--- config.mk ---
export PLATFORM = asap7
export DESIGN_NAME = writeback_arbiter
export DESIGN_NICKNAME = d
export VERILOG_FILES = /design/src/rtl/wb_pkg.sv /design/src/rtl/wb_src_fifo.sv /design/src/rtl/writeback_arbiter.sv
export SDC_FILE = /design/constraint.sdc
export NUM_CORES = 1
export LEC_CHECK = 0
export ABC_AREA = 1
export ABC_CLOCK_PERIOD_IN_PS = 790
export BUFFER_PORTS_ARGS = -buffer_cell BUFx4_ASAP7_75t_R
export CAP_MARGIN = 5
export CORE_ASPECT_RATIO = 0.5
export CORE_MARGIN = 2.5
export CORE_UTILIZATION = 59
export CORNER = WC
export DETAILED_ROUTE_END_ITERATION = 12
export GPL_TIMING_DRIVEN = 0
export PLACE_DENSITY = 0.82
export SLEW_MARGIN = 40
export SYNTH_ARGS = -nofsm -noshare
export SYNTH_HDL_FRONTEND = slang
export SYNTH_SLANG_ARGS = --single-unit
--- constraint.sdc ---
# times in ps, capacitances in fF
create_clock -name clk -period 790 [get_ports clk]
set_clock_uncertainty 5 [all_clocks]
set_input_delay 39.5 -clock clk [delete_from_list [all_inputs] [get_ports clk]]
set_output_delay 39.5 -clock clk [all_outputs]
set_load 2 [all_outputs]
--- src/rtl/wb_pkg.sv ---
// Shared types and defaults for the writeback arbiter slice.
package wb_pkg;

    localparam int unsigned REG_ADDR_W = 5;
    localparam int unsigned WB_XLEN    = 32;
    localparam int unsigned WB_DEPTH   = 2;

    typedef struct packed {
        logic [WB_XLEN-1:0]    data;
        logic [REG_ADDR_W-1:0] rd;
        logic                  is_fp;
    } wb_entry_t;

endpackage

--- src/rtl/wb_src_fifo.sv ---
// Per-source result FIFO; power-of-two depth, pointer wrap by natural overflow.
module wb_src_fifo
    import wb_pkg::*;
#(
    parameter int unsigned DEPTH   = WB_DEPTH,
    parameter type         entry_t = wb_entry_t
) (
    input  logic   clk,
    input  logic   rst,
    input  logic   push,
    input  entry_t push_data,
    input  logic   pop,
    output entry_t head,
    output logic   full,
    output logic   empty
);

    localparam int unsigned PW = $clog2(DEPTH);

    entry_t        mem [DEPTH];
    logic [PW-1:0] wr_ptr;
    logic [PW-1:0] rd_ptr;
    logic [PW:0]   count;
    logic          do_push;
    logic          do_pop;

    assign full    = (count == (PW+1)'(DEPTH));
    assign empty   = (count == '0);
    assign do_push = push & ~full;
    assign do_pop  = pop & ~empty;
    assign head    = mem[rd_ptr];

    always_ff @(posedge clk) begin
        if (rst) begin
            wr_ptr <= '0;
            rd_ptr <= '0;
            count  <= '0;
        end else begin
            if (do_push) wr_ptr <= wr_ptr + 1'b1;
            if (do_pop)  rd_ptr <= rd_ptr + 1'b1;
            case ({do_push, do_pop})
                2'b10:   count <= count + 1'b1;
                2'b01:   count <= count - 1'b1;
                default: count <= count;
            endcase
        end
    end

    always_ff @(posedge clk) begin
        if (do_push) mem[wr_ptr] <= push_data;
    end

endmodule

--- src/rtl/writeback_arbiter.sv ---
// Arbitrates buffered result sources onto the integer and FP register-file write ports,
// with fixed priority plus starvation promotion per file.
module writeback_arbiter
    import wb_pkg::*;
#(
    parameter int unsigned NUM_SRC      = 3,
    parameter int unsigned XLEN         = WB_XLEN,
    parameter int unsigned DEPTH        = WB_DEPTH,
    parameter int unsigned STARVE_LIMIT = 4
) (
    input  logic                             clk,
    input  logic                             rst,
    input  logic [NUM_SRC-1:0]               src_valid,
    output logic [NUM_SRC-1:0]               src_ready,
    input  logic [NUM_SRC*XLEN-1:0]          src_data,
    input  logic [NUM_SRC*REG_ADDR_W-1:0]    src_rd,
    input  logic [NUM_SRC-1:0]               src_is_fp,
    output logic                             int_we,
    output logic [REG_ADDR_W-1:0]            int_waddr,
    output logic [XLEN-1:0]                  int_wdata,
    output logic                             fp_we,
    output logic [REG_ADDR_W-1:0]            fp_waddr,
    output logic [XLEN-1:0]                  fp_wdata,
    output logic                             busy
);

    // Same layout as wb_entry_t, resized to this instance's XLEN.
    typedef struct packed {
        logic [XLEN-1:0]       data;
        logic [REG_ADDR_W-1:0] rd;
        logic                  is_fp;
    } entry_t;

    localparam int unsigned CW = $clog2(STARVE_LIMIT + 1);

    entry_t             push_ent [NUM_SRC];
    entry_t             head     [NUM_SRC];
    logic [CW-1:0]      starve   [NUM_SRC];
    logic [NUM_SRC-1:0] full;
    logic [NUM_SRC-1:0] empty;
    logic [NUM_SRC-1:0] push;
    logic [NUM_SRC-1:0] pop;
    logic [NUM_SRC-1:0] int_req;
    logic [NUM_SRC-1:0] fp_req;
    logic [NUM_SRC-1:0] promoted;
    logic [NUM_SRC-1:0] int_gnt;
    logic [NUM_SRC-1:0] fp_gnt;
    entry_t             int_sel;
    entry_t             fp_sel;
    logic               ready_en;

    // Promoted requesters form the pool if any exist; lowest set bit wins.
    function automatic logic [NUM_SRC-1:0] pick(input logic [NUM_SRC-1:0] req,
                                                input logic [NUM_SRC-1:0] prom);
        logic [NUM_SRC-1:0] pool;
        pool = (|(req & prom)) ? (req & prom) : req;
        return pool & (~pool + NUM_SRC'(1));
    endfunction

    assign src_ready = ~full & {NUM_SRC{ready_en & ~rst}};
    assign push      = src_valid & src_ready;
    assign pop       = int_gnt | fp_gnt;
    assign busy      = ~(&empty) | int_we | fp_we;

    for (genvar g = 0; g < NUM_SRC; g++) begin : g_src
        assign push_ent[g] = '{data:  src_data[g*XLEN +: XLEN],
                               rd:    src_rd[g*REG_ADDR_W +: REG_ADDR_W],
                               is_fp: src_is_fp[g]};

        wb_src_fifo #(
            .DEPTH   (DEPTH),
            .entry_t (entry_t)
        ) u_fifo (
            .clk       (clk),
            .rst       (rst),
            .push      (push[g]),
            .push_data (push_ent[g]),
            .pop       (pop[g]),
            .head      (head[g]),
            .full      (full[g]),
            .empty     (empty[g])
        );
    end

    always_comb begin
        int_req  = '0;
        fp_req   = '0;
        promoted = '0;
        int_sel  = '0;
        fp_sel   = '0;
        for (int unsigned i = 0; i < NUM_SRC; i++) begin
            int_req[i]  = ~empty[i] & ~head[i].is_fp;
            fp_req[i]   = ~empty[i] &  head[i].is_fp;
            promoted[i] = (starve[i] == CW'(STARVE_LIMIT));
        end
        int_gnt = pick(int_req, promoted);
        fp_gnt  = pick(fp_req, promoted);
        for (int unsigned i = 0; i < NUM_SRC; i++) begin
            if (int_gnt[i]) int_sel = head[i];
            if (fp_gnt[i])  fp_sel  = head[i];
        end
    end

    always_ff @(posedge clk) begin
        for (int unsigned i = 0; i < NUM_SRC; i++) begin
            if (rst || empty[i] || pop[i]) begin
                starve[i] <= '0;
            end else if (starve[i] != CW'(STARVE_LIMIT)) begin
                starve[i] <= starve[i] + 1'b1;
            end
        end
    end

    // x0 entries are consumed without a write, so the address/data keep their last value.
    always_ff @(posedge clk) begin
        if (rst) begin
            ready_en  <= 1'b0;
            int_we    <= 1'b0;
            int_waddr <= '0;
            int_wdata <= '0;
            fp_we     <= 1'b0;
            fp_waddr  <= '0;
            fp_wdata  <= '0;
        end else begin
            ready_en <= 1'b1;
            int_we   <= (|int_gnt) && (int_sel.rd != '0);
            if ((|int_gnt) && (int_sel.rd != '0)) begin
                int_waddr <= int_sel.rd;
                int_wdata <= int_sel.data;
            end
            fp_we <= |fp_gnt;
            if (|fp_gnt) begin
                fp_waddr <= fp_sel.rd;
                fp_wdata <= fp_sel.data;
            end
        end
    end

endmodule

==> results.ini, run 1 <==
[run]
drv_cap = 0

[synthesis]
yosysSeqAreaShare_pct = 40.7
syn_nets = 1971
syn_area_per_cell_sq_um = 0.127
synth_compound_area_share_pct = 25.2
synth_comb_area_leader = simple AND/OR/NAND/NOR gates
synth.top_cell.area_share_pct = 40.7
ys_types = 33
synthSimpleGateAreaFrac_pct = 25.8
synthFlopType = DFFHQNx1
yosysMostFrequentCell = DFFHQNx1
synth_xor_area_share_pct = 0.613
yosysWarningCount = 1
synthTopCellsByCount = DFFHQNx1, NAND2x1, OA21x2
synth_seq_cells = 329
synth.area.top_cells = DFFHQNx1, OA21x2, NAND2x1, AOI21x1, AND2x2
synthAdderAreaFrac_pct = 0
synth_top_area_cell = DFFHQNx1
ys_async_sr_fraction_pct = 0
synth_area_sq_um = 236
syn_inst = 1852

[timing]
finalSetupViolCount = 0
slew_violations = 0
setup_tns_ps = 0
rsz0062_at_grt = false
fin_crit_ps = 699
max_slew_margin_pct = 55.8
fmax_mhz = 1430
period_share_pct = 88.4
worst_pin_slew_ps = 141
hold_violations = 0

[floorplanning]
initial_core_util_pct = 60.7
die-area_sq_um = 636
chipWidth_um = 33.3
die_y_um = 19.1
core_sq_um = 388
fp-row-count = 51
ios = 199

[route]
routed_wl_mm = 6.02
via_count = 17900
wl_per_cell_um = 2.47
drtIter0Drc = 396
first_pass_iters = 6
drt_drc_violations_left = 0
ant_nets = 0
viasPerCell = 7.35

[global_routing]
gr-usage-all-layers_pct = 11.2
grt_pass1_vias = 16300
grt_max_degree = 29
overflow = 0
grt_pass1_wl_mm = 9.06

[clocking]
clk-insertion-delay-late_ps = 127
cts_sinks = 329
numCtsBuffers = 17
h-tree-depth = 1
cts_tree = done
clk_pin_slew_ps = 28
cts.path.max_buffers = 3
ctsResizeCount = 0
cts_root_buf = BUFx8

[hold_path]
hold_depth = 5
hp-class = in2reg
holdPathEnd = g_src[1].u_fifo.mem[0][4]$_DFFE_PP_
min_from = src_rd[8]

[setup_path]
arrival_ps = 792
timing.rr.end = int_wdata[19]$_SDFFE_PP0P_
ff2ff_path_depth = 15
r2r_slack_ps = 91
timing_worst_setup_path_type = reg2reg
required_ps = 883
crit_fanout = 10
setup.worst_path.end_class = register
startpoint_type = register

[final_layout]
stdcell_count = 2433
area_growth_pct = 20.1
layout-drive-gt1-share_pct = 43.3
utilization_pct = 72.9
antenna_cells = 0
layout.nets = 2416

[placed_design]
place_congestion = 0.597
dp_hpwl_mm = 4.63
port_buffers = 198
dp.cells = 2178

[power_and_ir_drop]
p_leak_nw = 3640
power_density_nw_per_um2 = 7810
peakVddDrop_v = 0.00306

[status]
status = completed

cell usage in the layout (no fill, tap or decap), types with 2 or more instances in the layout:
cell type / synthesis / layout
BUFx8: 0 / 3
INVx5: 1 / 2
AO31x2: 4 / 4
NOR2x2: 4 / 4
BUFx4f: 5 / 7
NAND3x1: 40 / 40
BUFx2: 108 / 337
BUFx16f: 0 / 14
AO221x1: 35 / 35
XNOR2x2: 4 / 4
INVx1: 170 / 170
NAND2x1: 251 / 251
OA211x2: 2 / 2
BUFx4: 0 / 198
NAND2x2: 4 / 4
BUFx24: 0 / 2
DFFHQNx1: 329 / 329
AOI21x1: 118 / 118
AO21x1: 129 / 129
AND3x1: 86 / 86
OR3x1: 34 / 34
OA21x2: 227 / 227
XOR2x2: 5 / 5
BUFx3: 12 / 12
OR2x2: 5 / 5
AND2x2: 152 / 152
OAI21x1: 43 / 43
NOR2x1: 70 / 70
INVx3: 2 / 4
BUFx10: 0 / 2
BUFx6f: 5 / 5
sequential cells by signal, indices dropped and copies added, names as in the netlist, 3 cells and up, named ones only:
| register | flops |
|---|---|
| int_waddr | 5 |
| fp_waddr | 5 |
| g_src.u_fifo.mem | 228 |
| fp_wdata | 32 |
| starve | 9 |
| g_src.u_fifo.count | 6 |
| int_wdata | 32 |
| g_src.u_fifo.wr_ptr | 3 |
| g_src.u_fifo.rd_ptr | 3 |
power breakdown:
group | internal [mW] | switching (mW) | leakage, nW | total (mW)
combinational | 0.554 | 0.635 | 2480 | 1.19
clock | 0.139 | 0.130 | 146 | 0.270
sequential | 0.664 | 0.0853 | 1010 | 0.750
timing repair:
item                      4_1_cts  5_1_grt
hold buffers                  228        0
hold endpoints to repair      228        0
setup buffers                   0        0
stage by stage:
stage	worst slack (ps)	hold slack [ps]	area [sq um]	total power [mW]
after floorplan	183	43.7	236	1.70
after global placement	104	73.1	260	1.92
after detailed placement	107	74.7	260	1.93
after CTS	98.2	1.51	283	2.20
after global routing	67.5	1.98	283	2.28
final	91.3	4.02	283	2.21
metal layers:
layer / up-vias / routed length, um / global-route usage [%]
M4: 241 / 816 / 2.99
M5: 2 / 345 / 3.51
M3: 1222 / 2700 / 21.4
M6: 0 / 5 / 0
M7: - / 0 / 0
M1: 6947 / - / -
M2: 9460 / 2160 / 26.5
how the worst max path moves through the flow:
| stage | startpoint | to | slack [ps] |
|---|---|---|---|
| 2_1_floorplan | starve[1][0]$_SDFFCE_PN0P_ | int_wdata[10]$_SDFFE_PP0P_ | 183 |
| 4_1_cts | register | int_wdata[19]$_SDFFE_PP0P_ | 98 |
| 3_5_place_dp | starve[1][0]$_SDFFCE_PN0P_ | int_wdata[19]$_SDFFE_PP0P_ | 107 |
| 6_report | register | int_wdata[19]$_SDFFE_PP0P_ | 91 |
| 3_3_place_gp | starve[1][0]$_SDFFCE_PN0P_ | int_wdata[16]$_SDFFE_PP0P_ | 104 |
| 5_1_grt | starve[1][0]$_SDFFCE_PN0P_ | int_wdata[22]$_SDFFE_PP0P_ | 67 |
critical path, cell delays in order, from the launching register on:
cell and delay, ps:
DFFHQNx1 81, BUFx6f 40, INVx4 20, NAND2x2 18, AOI21x1 39, NAND2x2 28, AND2x2 41, OAI21x1 57
AND2x2 65, AOI21x1 27, NAND2x1 51, NOR2x1 49, NAND2x2 46, BUFx4f 53, OAI21x1 24, AOI21x1 19
logic make-up (layout without fill, tap and decap cells):
kind of cell / count (synthesis) / count (layout)
AOI/OAI and AO/OA: 558 / 558
and+or+nand+nor: 651 / 651
xor gates and xnor gates: 9 / 9
DFF: 329 / 329
buffers and inverters: 305 / 758
area by class of cell:
type	count	area, sq um
Tap cell	128	3.73
Timing Repair Buffer	426	36.8
Buffer	130	10.2
Inverter	175	7.83
Multi-Input combinational cell	1218	122
Clock inverter	3	0.248
Fill cell	1985	105
Clock buffer	24	6.60
Sequential cell	329	95.9
Note: power is estimated with default switching activity, not from simulation.
==> run 2: changes to the inputs <==
--- a/config.mk
+++ b/config.mk
@@ -15,7 +15,8 @@
 export CORNER = WC
 export DETAILED_ROUTE_END_ITERATION = 12
 export GPL_TIMING_DRIVEN = 0
-export PLACE_DENSITY = 0.82
+export PLACE_DENSITY = 0.87
+export RECOVER_POWER = 50
 export SLEW_MARGIN = 40
 export SYNTH_ARGS = -nofsm -noshare
 export SYNTH_HDL_FRONTEND = slang
==> run 2 against run 1 <==
  * Clock-buffer cell count rose by 2
  * Via count rose by 0.79%
  * Critical path type unchanged
  * Non-clock buffer count rose by 2
  * Cell area fell by 0.13%
  * Clock power fell by 6%
  * Sequential share of layout area barely moved
  * Cell count rose by 0.12%
  * First-iteration DRC count rose by 1.0%
==> results.ini, run 2 (synthesized netlist as in run 1, its figures left out) <==
[route]
via_count = 18000
first_pass_iters = 4
drtIter0Drc = 400
wl_per_cell_um = 2.48
drt_drc_violations_left = 0
routed_wl_mm = 6.04
ant_nets = 0
viasPerCell = 7.39

[timing]
fmax_mhz = 1430
hold_violations = 0
worst_pin_slew_ps = 143
rsz0062_at_grt = false
max_slew_margin_pct = 55.3
setup_tns_ps = 0
fin_crit_ps = 700
slew_violations = 0
finalSetupViolCount = 0
period_share_pct = 88.6
worst_slack_ps = 89.8

[hold_path]
holdPathEnd = g_src[2].u_fifo.mem[0][5]$_DFFE_PP_
min_from = src_rd[14]
hold_depth = 5
hp-class = in2reg

[clocking]
clk-insertion-delay-late_ps = 128
h-tree-depth = 1
ctsResizeCount = 0
clk_pin_slew_ps = 27
numCtsBuffers = 17
cts_sinks = 329
cts_tree = done
cts_root_buf = BUFx8
cts.path.max_buffers = 3

[power_and_ir_drop]
peakVddDrop_v = 0.00290
p_leak_nw = 3630
power_density_nw_per_um2 = 7780

[setup_path]
timing_worst_setup_path_type = reg2reg
r2r_slack_ps = 90
crit_fanout = 10
startpoint_type = register
ff2ff_path_depth = 14
required_ps = 883
crit_slowest_cell = BUFx2
setup.worst_path.end_class = register
path_cells = BUFx6f > INVx4 > NAND2x2 > AOI21x1 > NAND2x2 > NAND2x1 > OAI21x1 > NOR2x2 > NAND3x1 > NAND2x1 > NOR2x2 > BUFx2 > NAND3x1 > AOI21x1
slowest_delay_ps = 87
timing.rr.end = int_wdata[21]$_SDFFE_PP0P_
arrival_ps = 793

[placed_design]
pre_cts_ws_ps = 111
dp_hpwl_mm = 4.64
place_congestion = 0.600
place_area_sq_um = 260
port_buffers = 198

[final_layout]
layout.nets = 2418
layout_common_cells = BUFx2, DFFHQNx1, NAND2x1
num-fill-cells = 1869
seqCellArea_sq_um = 95.9
multiInputGateArea_sq_um = 122
fin_area_sq_um = 283
layout-drive-gt1-share_pct = 43.3
top_register = g_src.u_fifo.mem
reg_top3 = g_src.u_fifo.mem: 228 flops, fp_wdata: 32 flops, int_wdata: 32 flops
final_common_cell = BUFx2
area_growth_pct = 20.0
antenna_cells = 0
largest_reg_flops = 228

[floorplanning]
ios = 199
fp-row-count = 51
die-area_sq_um = 636
die_y_um = 19.1
initial_core_util_pct = 60.7
core_sq_um = 388
chipWidth_um = 33.3

[global_routing]
gr-usage-all-layers_pct = 11.0
overflow = 0
grt_pass1_wl_mm = 9.00
grt_pass1_vias = 16500
grt_max_degree = 26

[status]
status = completed

[run]
drv_cap = 0

==> run 2: changes by cell type in the layout (fill, tap and decap cells not counted), sizes merged <==
cell / change
INV: -1
BUF: +4
==> run 2: worst max-delay path by stage <==
stage | startpoint | cells past startpoint | to | slack [ps]
6_report | register | 14 | int_wdata[21]$_SDFFE_PP0P_ | 90
5_1_grt | starve[1][0]$_SDFFCE_PN0P_ | 13 | int_wdata[13]$_SDFFE_PP0P_ | 63
4_1_cts | starve[1][0]$_SDFFCE_PN0P_ | 13 | int_wdata[4]$_SDFFE_PP0P_ | 96
3_5_place_dp | starve[1][0]$_SDFFCE_PN0P_ | 13 | int_wdata[11]$_SDFFE_PP0P_ | 111
3_3_place_gp | register | 13 | int_wdata[16]$_SDFFE_PP0P_ | 114
2_1_floorplan | starve[1][0]$_SDFFCE_PN0P_ | 13 | int_wdata[10]$_SDFFE_PP0P_ | 183
==> run 2: worst max-delay path, delay by kind of cell (launching register included) <==
family | cells | cell delay (ps)
simple gates | 8 | 305
compound gates | 3 | 124
flops | 1 | 82
buf+inv | 3 | 144
==> run 2: power by group <==
part	switching (mW)	total, mW	internal [mW]
clock	0.130	0.255	0.125
combinational	0.637	1.19	0.554
sequential	0.0859	0.751	0.664
total	0.852	2.20	1.34
==> run 2: layout make-up <==
type	count	share of cell area, %
Buffer	130	3.62
Clock buffer	26	2.16
Clock inverter	2	0.0774
Inverter	175	2.77
Multi-Input combinational cell	1218	43.0
Sequential cell	329	33.9
Tap cell	128	1.32
Timing Repair Buffer	428	13.1
==> run 2: through the flow <==
step	hold slack, ps	cells	total power [mW]	utilization [%]
floorplan	43.7	1852	1.70	-
global placement	72.7	2178	1.91	66.9
detailed placement	73.8	2178	1.93	66.9
CTS	0.00963	2434	2.19	72.8
global route	0.697	2436	2.26	72.8
finish	3.67	2436	2.20	72.8
==> run 2: what timing repair did <==
item                                   in CTS  in global routing
setup buffers                               0                  0
endpoints found under the hold margin     228                  2
hold buffers                              228                  2
==> run 2: per-layer routing <==
metal	global-route usage, %	up-vias	part of all wire (%)	routed length (um)
M7	0	-	0	0
M6	0	0	0.033	2
M5	3.73	2	6.0	360
M4	2.65	219	13	793
M3	21.9	1200	46	2780
M2	25.4	9641	35	2110
M1	-	6952	-	-
==> run 3: changes to the inputs <==
--- a/config.mk
+++ b/config.mk
@@ -5,7 +5,7 @@
 export SDC_FILE = /design/constraint.sdc
 export NUM_CORES = 1
 export LEC_CHECK = 0
-export ABC_AREA = 1
+export ABC_AREA = 0
 export ABC_CLOCK_PERIOD_IN_PS = 790
 export BUFFER_PORTS_ARGS = -buffer_cell BUFx4_ASAP7_75t_R
 export CAP_MARGIN = 5
==> run 3 against run 2 <==
  * Routed wire length down 2.5%
  * Total power is 4.1% higher
  * Sequential share of layout area increased by 1.4 points
  * Combinational power barely moved
  * First-iteration DRC count grew 1.0%
  * Flip-flop and latch count unchanged
  * Synthesized cell count fell by 6.9%
  * Worst hold slack improved by 0.79 ps
  * Setup slack gained 31 ps
  * Largest cell class unchanged
  * Largest power group unchanged
  * Highest routed layer unchanged
==> results.ini, run 3 <==
[status]
status = completed

[synthesis]
ys_types = 35
synth_area_sq_um = 224
syn_inst = 1724
syn_nets = 1843
yosysSeqAreaShare_pct = 42.8
syn_area_per_cell_sq_um = 0.130
synthAdderAreaFrac_pct = 0
ys_async_sr_fraction_pct = 0
synthSimpleGateAreaFrac_pct = 20.4
synth_comb_area_leader = compound AO/OA/AOI/OAI gates
synth_seq_cells = 329
synth_xor_area_share_pct = 0.788
synthFlopType = DFFHQNx1
synth_compound_area_share_pct = 28.1
synth.top_cell.area_share_pct = 42.8
synth.area.top_cells = DFFHQNx1, NOR2x1, AO21x1, OA21x2, BUFx2
yosysWarningCount = 1
synth_top_area_cell = DFFHQNx1
synthTopCellsByCount = DFFHQNx1, NOR2x1, AO21x1
yosysMostFrequentCell = DFFHQNx1

[setup_path]
crit_fanout = 10
timing.rr.end = int_waddr[1]$_SDFFE_PP0P_
required_ps = 889
arrival_ps = 769
setup.worst_path.end_class = register
startpoint_type = register
r2r_start = g_src[2].u_fifo.count[1]$_SDFFE_PP0P_
ff2ff_path_depth = 8
r2r_slack_ps = 120
timing_worst_setup_path_type = reg2reg

[floorplanning]
die-area_sq_um = 611
ios = 199
chipWidth_um = 32.6
core_sq_um = 371
fp-row-count = 50
initial_core_util_pct = 60.4
die_y_um = 18.8

[power_and_ir_drop]
pwr-share-comb_pct = 52.3
power.clock.fraction_pct = 12.0
power_switching_uw = 837
power_density_nw_per_um2 = 8430
netSwitchingFraction_pct = 36.6
p_seq_share_pct = 35.8
peakVddDrop_v = 0.00498
p_int_mw = 1.45
p_leak_nw = 3270

[timing]
slew_violations = 0
fmax_mhz = 1490
hold_violations = 0
rsz0062_at_grt = false
fin_crit_ps = 670
max_slew_margin_pct = 45.0
period_share_pct = 84.8
finalSetupViolCount = 0
setup_tns_ps = 0
worst_pin_slew_ps = 176

[placed_design]
port_buffers = 198
dp.cells = 2048
place_congestion = 0.612
dp_hpwl_mm = 4.50

[global_routing]
grt_max_degree = 28
grt_pass1_wl_mm = 8.66
overflow = 0
gr-usage-all-layers_pct = 11.2
grt_pass1_vias = 15800

[clocking]
h-tree-depth = 1
clk-insertion-delay-late_ps = 126
cts_root_buf = BUFx8
cts_sinks = 329
clk_pin_slew_ps = 30
numCtsBuffers = 17
ctsResizeCount = 0
cts.path.max_buffers = 3
cts_tree = done

[final_layout]
reg_top3 = g_src.u_fifo.mem: 228 flops, fp_wdata: 32 flops, int_wdata: 32 flops
area_growth_pct = 21.3
layout-drive-gt1-share_pct = 39.2
num-fill-cells = 1742
top_register = g_src.u_fifo.mem
largest_reg_flops = 228
antenna_cells = 0
stdcell_count = 2306
layout_common_cells = BUFx2, DFFHQNx1, NOR2x1
layout.nets = 2290
final_common_cell = BUFx2

[route]
wl_per_cell_um = 2.55
ant_nets = 0
routed_wl_mm = 5.88
drtIter0Drc = 404
via_count = 17500
viasPerCell = 7.59
first_pass_iters = 4
drt_drc_violations_left = 0

[hold_path]
holdPathEnd = g_src[0].u_fifo.mem[0][12]$_DFFE_PP_
hp-class = in2reg
min_from = src_data[6]
hold_depth = 4

[run]
drv_cap = 0

## run 3: cell count changes after synthesis, sizes merged, moves of 67 or more
cell / delta
AO21: +127
OA21: -119
NAND2: -168
NOR2: +195
AOI21: -88
AND3: -67
## run 3: power by group through the flow
stage                     Combinational, mW  Clock, mW  Sequential, mW
final                                  1.20      0.274           0.819
after global routing                   1.24      0.284           0.828
after detailed placement               1.16          0           0.831
after global placement                 1.15          0           0.829
after CTS                              1.18      0.273           0.818
after floorplan                       0.950          0           0.817
## run 3: logic make-up after synthesis
kind of cell,after synthesis
AO/OA/AOI/OAI,565
XOR/XNOR,11
buffers and inverters,302
flip-flops,329
AND/OR/NAND/NOR,517
## run 3: worst max-delay path by stage
stage	from	to	slack [ps]	depth (start not counted)
after global routing	g_src[2].u_fifo.count[1]$_SDFFE_PP0P_	int_waddr[1]$_SDFFE_PP0P_	109	8
after detailed placement	g_src[2].u_fifo.count[1]$_SDFFE_PP0P_	int_waddr[1]$_SDFFE_PP0P_	135	8
final	g_src[2].u_fifo.count[1]$_SDFFE_PP0P_	int_waddr[1]$_SDFFE_PP0P_	120	8
after CTS	g_src[2].u_fifo.count[1]$_SDFFE_PP0P_	int_waddr[1]$_SDFFE_PP0P_	137	8
after floorplan	starve[2][0]$_SDFFCE_PN0P_	int_wdata[27]$_SDFFE_PP0P_	213	9
after global placement	g_src[2].u_fifo.count[1]$_SDFFE_PP0P_	int_waddr[1]$_SDFFE_PP0P_	140	8
## run 3: timing repair
item / CTS / global route
hold endpoints to repair: 230 / 0
setup buffers: 0 / 0
hold buffers: 230 / 0
## run 3: final cells by class
type	count	area, sq um	share of cell area, %
Buffer	131	10.3	3.78
Tap cell	126	3.67	1.35
Multi-Input combinational cell	1093	110	40.6
Sequential cell	329	95.9	35.3
Clock buffer	26	6.88	2.53
Clock inverter	2	0.175	0.0644
Inverter	171	7.48	2.75
Timing Repair Buffer	428	37.0	13.6
## run 3: per-layer routing
metal | GRT usage (%) | vias up | wire length [um]
M3 | 22.1 | 1427 | 2650
M7 | 0 | - | 0
M4 | 4.27 | 237 | 999
M2 | 24.7 | 9177 | 1890
M1 | - | 6666 | -
M6 | 0 | 0 | 6
M5 | 3.37 | 4 | 338
## run 3: worst max-delay path, stage by stage (launching register included)
cell and delay (ps):
DFFHQNx1 113, NAND2x1 53, AND2x2 64, AOI221x1 81, BUFx3 74, AOI221x1 93, BUFx2 87, AO32x1 50
BUFx2 28
## run 3: through the flow
stage          cell area (sq um)  hold slack, ps  setup slack, ps  utilization, %  total power, mW
6_report                     272            4.46              120            73.2             2.29
5_1_grt                      272            2.37              109            73.2             2.35
4_1_cts                      272            5.91              137            73.2             2.27
3_5_place_dp                 248            86.3              135            66.8             1.99
3_3_place_gp                 248            85.9              140            66.8             1.98
2_1_floorplan                224            47.2              213               -             1.77
